File: src/rtl/muldiv_pkg.sv
// ============================================================================
// Module   : muldiv_pkg
// Purpose  : Shared op encodings, FSM state type and default width for muldiv.
// Revision : 1.0
// ============================================================================
`default_nettype none

package muldiv_pkg;

  localparam int DEF_WIDTH = 32;

  localparam logic [1:0] OP_MUL  = 2'b00;
  localparam logic [1:0] OP_MLA  = 2'b01;
  localparam logic [1:0] OP_UDIV = 2'b10;
  localparam logic [1:0] OP_SDIV = 2'b11;

  typedef enum logic [1:0] {
    ST_IDLE = 2'd0,
    ST_RUN  = 2'd1,
    ST_DONE = 2'd2
  } state_t;

endpackage

`default_nettype wire

File: src/rtl/muldiv_step.sv
// ============================================================================
// Module   : muldiv_step
// Purpose  : One combinational radix-2 iteration, shift-add multiply or
//            restoring divide, selected by mode (0 multiply, 1 divide).
// Revision : 1.0
// ============================================================================
`default_nettype none

module muldiv_step #(
  parameter int WIDTH = 32
) (
  input  logic             mode,
  input  logic [WIDTH-1:0] acc,
  input  logic [WIDTH-1:0] opnd,
  input  logic [WIDTH-1:0] aux,
  output logic [WIDTH-1:0] acc_nxt,
  output logic [WIDTH-1:0] opnd_nxt,
  output logic [WIDTH-1:0] aux_nxt
);

  logic [WIDTH:0] rem_shift;
  logic           fits;

  // Remainder shifted by one with the next dividend bit; the extra top bit
  // keeps the compare exact when the divisor has its MSB set.
  assign rem_shift = {acc, aux[WIDTH-1]};
  assign fits      = (rem_shift >= {1'b0, opnd});

  always_comb begin
    acc_nxt  = acc;
    opnd_nxt = opnd;
    aux_nxt  = aux;
    if (mode) begin
      if (fits) begin
        acc_nxt = rem_shift[WIDTH-1:0] - opnd;
        aux_nxt = {aux[WIDTH-2:0], 1'b1};
      end else begin
        acc_nxt = rem_shift[WIDTH-1:0];
        aux_nxt = {aux[WIDTH-2:0], 1'b0};
      end
    end else begin
      if (aux[0]) begin
        acc_nxt = acc + opnd;
      end
      opnd_nxt = opnd << 1;
      aux_nxt  = aux >> 1;
    end
  end

endmodule

`default_nettype wire

File: src/rtl/muldiv_seq.sv
// ============================================================================
// Module   : muldiv_seq
// Purpose  : Multi-cycle MUL/MLA/UDIV/SDIV sequencer that stalls the core
//            while iterating and pulses done for one cycle with the result.
// Revision : 1.0
// ============================================================================
`default_nettype none

module muldiv_seq
  import muldiv_pkg::*;
#(
  parameter int WIDTH = DEF_WIDTH,
  parameter int CNT_W = 6
) (
  input  logic             clk,
  input  logic             reset,
  input  logic             start,
  input  logic [1:0]       op,
  input  logic [WIDTH-1:0] src_a,
  input  logic [WIDTH-1:0] src_b,
  input  logic [WIDTH-1:0] src_c,
  input  logic             flush,
  output logic             stall,
  output logic             busy,
  output logic             done,
  output logic [WIDTH-1:0] result,
  output logic             div_zero
);

  state_t           state;
  state_t           state_nxt;
  logic [CNT_W-1:0] count;
  logic [WIDTH-1:0] acc;
  logic [WIDTH-1:0] opnd;
  logic [WIDTH-1:0] aux;
  logic             is_div;
  logic             neg;

  logic [WIDTH-1:0] acc_step;
  logic [WIDTH-1:0] opnd_step;
  logic [WIDTH-1:0] aux_step;

  logic             accept;
  logic             zero_div;
  logic             last_iter;
  logic             is_sdiv;
  logic [WIDTH-1:0] abs_a;
  logic [WIDTH-1:0] abs_b;
  logic [WIDTH-1:0] final_val;

  assign accept    = (state == ST_IDLE) && start && !flush;
  assign zero_div  = op[1] && (src_b == '0);
  assign last_iter = (count == CNT_W'(WIDTH - 1));
  assign is_sdiv   = (op == OP_SDIV);

  // Signed divide runs on magnitudes; the sign is restored on completion.
  assign abs_a = (is_sdiv && src_a[WIDTH-1]) ? -src_a : src_a;
  assign abs_b = (is_sdiv && src_b[WIDTH-1]) ? -src_b : src_b;

  assign final_val = is_div ? (neg ? -aux_step : aux_step) : acc_step;

  muldiv_step #(
    .WIDTH (WIDTH)
  ) u_step (
    .mode     (is_div),
    .acc      (acc),
    .opnd     (opnd),
    .aux      (aux),
    .acc_nxt  (acc_step),
    .opnd_nxt (opnd_step),
    .aux_nxt  (aux_step)
  );

  always_ff @(posedge clk or negedge reset) begin
    if (!reset) begin
      state <= ST_IDLE;
    end else begin
      state <= state_nxt;
    end
  end

  always_comb begin
    state_nxt = state;
    case (state)
      ST_IDLE: begin
        if (accept) begin
          state_nxt = zero_div ? ST_DONE : ST_RUN;
        end
      end
      ST_RUN: begin
        if (flush) begin
          state_nxt = ST_IDLE;
        end else if (last_iter) begin
          state_nxt = ST_DONE;
        end
      end
      ST_DONE: state_nxt = ST_IDLE;
      default: state_nxt = ST_IDLE;
    endcase
  end

  // Stall is combinational so the core freezes in the request cycle itself.
  always_comb begin
    stall = ((state == ST_IDLE) && start && !flush) || (state == ST_RUN);
    busy  = (state == ST_RUN);
    done  = (state == ST_DONE) && !flush;
  end

  always_ff @(posedge clk or negedge reset) begin
    if (!reset) begin
      count    <= '0;
      acc      <= '0;
      opnd     <= '0;
      aux      <= '0;
      is_div   <= 1'b0;
      neg      <= 1'b0;
      result   <= '0;
      div_zero <= 1'b0;
    end else begin
      case (state)
        ST_IDLE: begin
          if (accept) begin
            count  <= '0;
            is_div <= op[1];
            if (op[1]) begin
              acc  <= '0;
              opnd <= abs_b;
              aux  <= abs_a;
              neg  <= is_sdiv && (src_a[WIDTH-1] ^ src_b[WIDTH-1]);
              if (zero_div) begin
                result   <= '0;
                div_zero <= 1'b1;
              end
            end else begin
              acc  <= (op == OP_MLA) ? src_c : '0;
              opnd <= src_a;
              aux  <= src_b;
              neg  <= 1'b0;
            end
          end
        end
        ST_RUN: begin
          if (!flush) begin
            acc   <= acc_step;
            opnd  <= opnd_step;
            aux   <= aux_step;
            count <= count + CNT_W'(1);
            if (last_iter) begin
              result   <= final_val;
              div_zero <= 1'b0;
            end
          end
        end
        default: ;
      endcase
    end
  end

endmodule

`default_nettype wire

File: config.mk
export PLATFORM = ihp-sg13g2
export DESIGN_NAME = muldiv_seq
export DESIGN_NICKNAME = d
export VERILOG_FILES = /design/src/rtl/muldiv_pkg.sv /design/src/rtl/muldiv_step.sv /design/src/rtl/muldiv_seq.sv
export SDC_FILE = /design/constraint.sdc
export NUM_CORES = 1
export LEC_CHECK = 0
export BUFFER_PORTS_ARGS = -buffer_cell sg13g2_buf_4
export CORE_MARGIN = 22
export CORE_UTILIZATION = 30
export DETAILED_ROUTE_END_ITERATION = 12
export GPL_TIMING_DRIVEN = 0
export SYNTH_ARGS = -nofsm -noshare
export SYNTH_HDL_FRONTEND = slang
export SYNTH_SLANG_ARGS = --single-unit
export TNS_END_PERCENT = 50
File: constraint.sdc
create_clock -name clk -period 3.7 [get_ports clk]
set_input_delay 0.925 -clock clk [delete_from_list [all_inputs] [get_ports clk]]
set_output_delay 0.925 -clock clk [all_outputs]
set_load 0.03 [all_outputs]
Word level (Yosys, flattened, before mapping). Index checks and enable logic that the tools add are counted.

Register bits: 139. Input port bits: 102. Output and inout port bits: 36. Word-level logic and storage cells: 90.

Add/subtract/negate cells: 6. $lt $le $gt $ge: 1. Eq/ne operators: 12. Muxes and demuxes: 44. Bitwise operators: 1. Reductions and logical operators: 17.

Operators with widths (count): $mux W32 (24); $pmux W32 S2 (4); $neg A32 Y32 (3); $ge A33 B32 Y1 (1); $add A32 B32 Y32 (1); $logic_not A32 Y1 (1); $sub A32 B32 Y32 (1); $mux W6 (2); $pmux W6 S2 (1); $ne A2 B2 Y1 const B (5); $mux W2 (4); $logic_and A1 B1 Y1 (7); $mux W1 (7); $add A6 B1 Y6 const B (1); $eq A6 B5 Y1 const B (1); $reduce_and A6 Y1 (1); $eq A2 B1 Y1 const B (2); $eq A2 B2 Y1 const B (2); $pmux W2 S2 (1); $reduce_and A2 Y1 (2); $reduce_and A4 Y1 (1); $ne A3 B2 Y1 const B (1); $reduce_and A3 Y1 (1); $logic_not A2 Y1 (1); other kinds (6) (6).

Longest topological paths before layout. Gate-level depths: netlist (run 1).

Word-level depth: 9. Mapped depth: 19. Gate-level depth less buffers: 15.

Modules after synthesis. Synthesis (run 1) repeated with hierarchy kept, for this count alone.

Cell total of the unflattened synthesis: 1975. Area total of the unflattened synthesis: 25136.1 um^2.

By module, submodules not included: muldiv_seq (times used 1, cells each 1124, area an instance 16278.5 um^2); muldiv_step (times used 1, cells each 851, area an instance 8857.7 um^2).

Worst setup path after synthesis (run 1). OpenSTA, ideal clock, no wires.

Path kind: input to register. Start point: input src_a[1]. End point: register aux[31]. Setup time: 0.118 ns. Arrival: 3.140 ns. Setup slack: 0.442 ns. Stages: 19. Path buffers: 4. Cells stage by stage: buf_2 -> nor4_2 -> and4_1 -> buf_2 -> nand4_1 -> nor4_2 -> nand2b_1 -> or4_1 -> buf_1 -> nor4_2 -> nand2b_2 -> or4_1 -> or2_1 -> buf_1 -> nor3_1 -> a21o_1 -> nand4_1 -> nand3_1 -> mux2_1.

Longest elaborated chain between the ends: 5.

RTL lines: start: declaration (line muldiv_seq.sv:19) `input logic [WIDTH-1:0] src_a,`; $neg A32 Y32 (line muldiv_seq.sv:57) `assign abs_a = (is_sdiv && src_a[WIDTH-1]) ? -src_a : src_a;`; $mux W32 (line muldiv_seq.sv:57); $mux W32 (line muldiv_seq.sv:125) `if (op[1]) begin`; $mux W32 (line muldiv_seq.sv:122) `if (accept) begin`; $pmux W32 S2 (line muldiv_seq.sv:120) `case (state)`; end signal: assignment (line muldiv_seq.sv:128) `aux <= abs_a;`; end signal: assignment (line muldiv_seq.sv:137) `aux <= src_b;`; end signal: assignment (line muldiv_seq.sv:146) `aux <= aux_step;`; end: declaration (line muldiv_seq.sv:35) `logic [WIDTH-1:0] aux;`.

No other way between the ends. The select of a mux whose other input is x is not followed. A chain may end at the register's enable or synchronous reset.

Worst setup path in the final report (run 1).
Start point: input src_b[10]. End point: register result[3].

Longest elaborated chain between the ends: 4.

RTL lines: start: declaration (line muldiv_seq.sv:20) `input logic [WIDTH-1:0] src_b,`; $logic_not A32 Y1 (line muldiv_seq.sv:52) `assign zero_div = op[1] && (src_b == '0);`; $logic_and A1 B1 Y1 (line muldiv_seq.sv:52); $ne A2 B2 Y1 (no line); $reduce_and A6 Y1 (no line); end signal: assignment (line muldiv_seq.sv:149) `result <= final_val;`; end: declaration (line muldiv_seq.sv:26) `output logic [WIDTH-1:0] result,`.

No other way between the ends.

==> flow_summary.ini, run 1 <==
[outcome]
status = finished, violations left
violations = max-fanout violations

[sta]
min_period_ns = 3.581
setup_viol_count_final = 0
worst_pin_slew_ns = 0.4131
fin_crit_sh = 0.9678
hold_slack_ns = 0.2831
finalClockSkew_ns = 0.008561
hold_viol_final = 0
drv_slew = 0
relSlewSlack = 0.8352
setup_slack_ns = 0.1193
rsz0062_at_grt = false
max_clock_freq_mhz = 279.3
drv_fanout = 1

[power]
power_frac_seq = 0.273
power_frac_comb = 0.429
pwr-share-clk = 0.298
leakagePower_uw = 3.389
p_int_uw = 5786
p_per_area_nw_per_um2 = 299.6
ir_worst_vdd_uv = 6500
swShare = 0.3542
total_power_uw = 8965
switchingPower_uw = 3175

[floorplanning]
die_area_um2 = 110000
rows = 75
ios = 138
taps = 0
initial_utilization = 0.3045
dieHeight_um = 331.7
coreArea_um2 = 81510
dieWidth_um = 331.7

[critical_path]
cp-end-kind = register
cp-startpoint = src_b[10]
required_ns = 3.87
crit_chain = buf_1 > nor4_2 > nand4_1 > buf_2 > nor4_2 > and4_1 > nand2b_1 > or4_1 > buf_1 > nor4_2 > nor2b_1 > nand2b_1 > nor3_2 > a221oi_1 > or2_1 > buf_4 > buf_2 > buf_4 > buf_1 > a21o_1
critPathMaxFanout = 8
critPathTopFamily = simple AND/OR/NAND/NOR gates
cp_num_buf_inv = 7
startpoint_type = primary input
worstSetupPathType = primary input to register
cpPeakStageDelay_ns = 0.22
cp_data_arrival_time_ns = 3.75
critPathSlowestCell = and4_1
regToRegStartpoint = opnd[2]$_DFFE_PN0P_

[clock_network]
cts_sinks = 139
cts-root-buf = buf_16
htree_levels = 5
cts_tree = built
clk_path_buf_depth = 3
cts_hold_buf = 0
clock_latency_ns = 0.30
path_clk_slew_ns = 0.02
cts_inserted_buffers = 49

[yosys]
synth_area_um2 = 24820
yosys.area.top_type_share = 0.2743
yosys-top-cells-area = dfrbpq_1, a21oi_1, xnor2_1
ys_warn_count = 1
synth.avg_cell_area_um2 = 12.36
netlist_instances = 2008
ys_types = 38
synth_flop_cell = dfrbpq_1
ys_seq_elements = 139
synth_most_common_cell = nor2_1
ys_seq_area_frac = 0.2743
synth_fp_nets = 2110
ys_top_cells_by_count = nor2_1, a21oi_1, buf_1
synth_top_cell_by_area = dfrbpq_1

[detailed_routing]
post_drt_wl_per_cell_um = 37.15
drt_iter0_drc = 1484
wl_mm = 87.08
num_vias = 16250
ant_nets = 0
drt_pass1_iterations = 5
drc_errors = 0
viasPerCell = 6.931

[final_layout]
synthToLayoutAreaGrowth_pct = 20.55
drive_gt1_frac = 0.09560
n_fill_cell = 5335
stdcell_count = 2344
fin_util = 0.3671
final_nets = 2436

[place]
dp_hpwl_mm = 72.03
place_inst = 2278
io_buffers = 108
place_ws_ns = -0.3793
gp_congestion = 0.5748

[worst_hold_path]
holdCritStartpoint = result[25]$_DFFE_PN0P_
holdCritPathClass = register to register

[global_route]
overflow = 0
grt_pass1_vias = 15390
antenna_found_initial = 1
grt_pass1_wl_mm = 123.8
grt.total_usage = 0.1009
grt_max_degree = 17

[run]
max_cap_violations = 0
==> cell type report <==
cell class                      count  area (um^2)  share of cell area
Timing Repair Buffer              275         2791             0.09326
Clock inverter                     11        59.88            0.002001
Multi-Input combinational cell   1523        15420              0.5152
Antenna cell                        1        5.443           0.0001819
Inverter                           73        397.4             0.01328
Sequential cell                   139         6809              0.2276
Buffer                            273         2221             0.07422
Clock buffer                       49         2223             0.07428
==> cell families (layout without fill, tap and decap cells) <==
family          count (synthesis)  after routing  synth area share
simple gates                  716            716            0.2411
other cells                     0              1                 0
flops                         139            139            0.2743
xor+xnor                      204            204            0.1193
mux                            35             35           0.02639
compound gates                568            568            0.2334
buf+inv                       346            681            0.1055
==> final timing paths <==
kind	end	slack [ns]	depth (start not counted)
min in group asynchronous	result[29]$_DFFE_PN0P_	1.26	3
worst min-delay path	result[25]$_DFFE_PN0P_	0.28	2
max in group asynchronous	opnd[25]$_DFFE_PN0P_	1.61	6
worst max-delay path	result[3]$_DFFE_PN0P_	0.12	20
worst max register to register	acc[31]$_DFFE_PN0P_	0.31	19
worst min register to register	result[25]$_DFFE_PN0P_	0.28	2
==> worst min-delay path: cells and delay by family, from the launching register on <==
family / cells / cell delay [ns]
DFF: 1 / 0.17
and+or+nand+nor: 2 / 0.08
==> through the flow <==
stage | instance area [um^2] | TNS, ns
final | 29920 | 0
after global routing | 29920 | 0
after CTS | 29860 | 0
after detailed placement | 27570 | -7.753
after global placement | 26390 | 0
after floorplan | 24820 | 0
==> cells in the final DEF (no fill, tap or decap), drive strengths merged <==
cell type,instances
buf,597
nor2,252
a21oi,240
nand2,187
o21ai,182
dfrbpq,139
xnor2,133
inv,84
a221oi,78
xor2,71
nor3,47
a21o,44
nand3,42
mux2,34
nor2b,31
or2,30
nand2b,29
and2,26
a22oi,24
nor4,18
or3,14
nand4,13
nand3b,11
and3,8
or4,5
and4,3
antennanp,1
mux4,1
==> flip-flops by register name (all words and copies together) (netlist names) <==
| name | cells |
|---|---|
| acc | 32 |
| aux | 32 |
| count | 6 |
| div_zero | 1 |
| is_div | 1 |
| neg | 1 |
| opnd | 32 |
| result | 32 |
| state | 2 |
==> power by group through the flow <==
stage / Sequential, uW / Clock, uW / Combinational, uW
after floorplan: 2450 / 0 / 2620
after global placement: 2460 / 0 / 3510
after detailed placement: 2460 / 0 / 3730
after CTS: 2450 / 2660 / 3750
after global routing: 2460 / 2740 / 4140
final: 2450 / 2670 / 3850
==> timing repair <==
action / CTS / global route
setup endpoints to repair: 3 / 34
setup buffers: 1 / 4
pin swaps: 1 / 2
resized for setup: 1 / 5
==> metal layers <==
metal	part of all wire	wire [um]	track usage	vias up
Metal2	0.43	37730	0.2297	7639
Metal5	0.0099	858	0.001661	-
Metal1	-	-	-	7536
Metal3	0.45	39250	0.1633	991
Metal4	0.11	9238	0.01699	80
No activity file was read; power rests on OpenSTA's default activity.
==> run 2: changes to the inputs <==
- RECOVER_POWER: default -> 25
==> flow_summary.ini, run 2 (synthesis results as in run 1) <==
[sta]
drv_slew = 0
fin_crit_sh = 0.9588
min_period_ns = 3.548
max_clock_freq_mhz = 281.9
hold_viol_final = 0
relSlewSlack = 0.8278
rsz0062_at_grt = false
finalClockSkew_ns = 0.008171
drv_fanout = 1
worst_pin_slew_ns = 0.4319
fin_tns_setup_ns = 0
setup_viol_count_final = 0

[critical_path]
r2r_end = result[1]$_DFFE_PN0P_
cpPeakStageDelay_ns = 0.21
cp_num_buf_inv = 7
worst_r2r_path_depth = 21
reg2reg_slack_ns = 0.33
critPathSlowestCell = and4_1
crit_chain = buf_1 > nor4_2 > nand4_1 > buf_2 > nor4_2 > and4_1 > nand2b_1 > or4_1 > buf_1 > nor4_2 > nor2b_1 > nand2b_1 > nor3_2 > a221oi_1 > or2_1 > buf_4 > buf_2 > buf_4 > buf_1 > a21o_1
regToRegStartpoint = opnd[2]$_DFFE_PN0P_
worstSetupPathType = primary input to register
cp_data_arrival_time_ns = 3.72
cp-end-kind = register
critPathTopFamily = simple AND/OR/NAND/NOR gates
critPathMaxFanout = 8
required_ns = 3.87
startpoint_type = primary input

[clock_network]
cts_inserted_buffers = 49
cts_sinks = 139
cts-root-buf = buf_16
clock_latency_ns = 0.30
clk_path_buf_depth = 3
path_clk_slew_ns = 0.02
cts_tree = built
htree_levels = 5

[detailed_routing]
metal4_length_mm = 9.837
wl_mm = 87.03
drt_iter0_drc = 1538
route.metal3.wl_mm = 39.36
drt_pass1_iterations = 7
wl_metal2_mm = 37.15
drc_errors = 0
ant_nets = 0
num_vias = 16280
post_drt_wl_per_cell_um = 37.13
top_layer = Metal5
viasPerCell = 6.945

[place]
dp_hpwl_mm = 72.03
gp_congestion = 0.5748
io_buffers = 108

[power]
ir_worst_vdd_uv = 6450
p_per_area_nw_per_um2 = 301.8
leakagePower_uw = 3.394

[final_layout]
register_area_um2 = 6809
layout_commonest_cell = buf_1
final_nets = 2436
multi_input_area_um2 = 15420
mostFrequentLayoutCells = buf_1, nor2_1, a21oi_1
n_fill_cell = 5361
fin_util = 0.3642
drive_gt1_frac = 0.08152
synthToLayoutAreaGrowth_pct = 19.58

[global_route]
grt_pass1_wl_mm = 123.8
overflow = 0
grt_pass1_vias = 15390
grt.total_usage = 0.1009
grt_max_degree = 17
antenna_found_initial = 1

[floorplanning]
dieWidth_um = 331.7
coreArea_um2 = 81510
rows = 75
dieHeight_um = 331.7
ios = 138
die_area_um2 = 110000
taps = 0
initial_utilization = 0.3045

[outcome]
violations = max-fanout violations
status = finished, violations left

[worst_hold_path]
holdCritPathClass = register to register
hold_end = result[25]$_DFFE_PN0P_
hold_path_depth = 2
holdCritStartpoint = result[25]$_DFFE_PN0P_

[run]
max_cap_violations = 0
run 2: cell type report:
cell class                 instances  area share
clock buffer                      49     0.07488
buffer                           273     0.07482
inverter                          73     0.01339
sequential                       139      0.2294
clock inverter                    11    0.002017
timing repair buffer             275     0.08594
antenna                            1   0.0001834
multi-input combinational       1523      0.5194
run 2: stage by stage:
stage | power [uW] | hold slack [ns] | cells | worst slack [ns] | instance area (um^2)
CTS | 8850 | 0.2853 | 2339 | 0.02321 | 29860
global route | 9342 | 0.2935 | 2344 | 0.02844 | 29680
floorplan | 5067 | 0.2696 | 2008 | 0.4422 | 24820
detailed placement | 6184 | 0.2787 | 2278 | -0.3793 | 27570
finish | 8958 | 0.2780 | 2344 | 0.1524 | 29680
global placement | 5966 | 0.2767 | 2116 | 0.007221 | 26390
run 2: worst reg2reg max path: stages, from the launching register on:
cell      delay [ns]
dfrbpq_1        0.18
buf_8           0.08
buf_1           0.19
a221oi_1        0.18
nor3_1          0.21
o21ai_1         0.15
o21ai_1         0.12
buf_2           0.12
a21oi_2         0.14
o21ai_1         0.13
buf_1           0.14
nand3_1         0.10
a21o_1          0.13
a221oi_1        0.13
buf_2           0.14
buf_2           0.18
buf_2           0.14
buf_1           0.24
nor2_1          0.14
xnor2_1         0.12
a21oi_1         0.17
a21o_1          0.11
run 2: power breakdown:
part | switching (uW) | internal, uW
logic | 2380 | 1460
clock network | 740 | 1930
registers | 48.5 | 2400
run 2: timing repair:
action	in CTS	in global routing
gates resized for setup	1	5
setup buffers	1	4
pin swaps	1	2
hold buffers	0	0
setup endpoints to repair	3	34
run 2: worst max-delay path by stage:
| stage | startpoint | to | slack [ns] | cells past startpoint |
|---|---|---|---|---|
| after floorplan | src_a[1] | aux[31]$_DFFE_PN0P_ | 0.44 | 19 |
| after global placement | src_a[0] | aux[31]$_DFFE_PN0P_ | 0.007 | 19 |
| after detailed placement | src_b[10] | result[7]$_DFFE_PN0P_ | -0.38 | 19 |
| after CTS | opnd[2]$_DFFE_PN0P_ | result[2]$_DFFE_PN0P_ | 0.02 | 20 |
| after global routing | src_b[10] | result[5]$_DFFE_PN0P_ | 0.03 | 20 |
| final | src_b[10] | result[3]$_DFFE_PN0P_ | 0.15 | 20 |
run 2: routing by layer:
layer,global-route usage,vias up
Metal1,-,7529
Metal2,0.2297,7634
Metal3,0.1633,1061
Metal4,0.01699,55
Metal5,0.001661,-
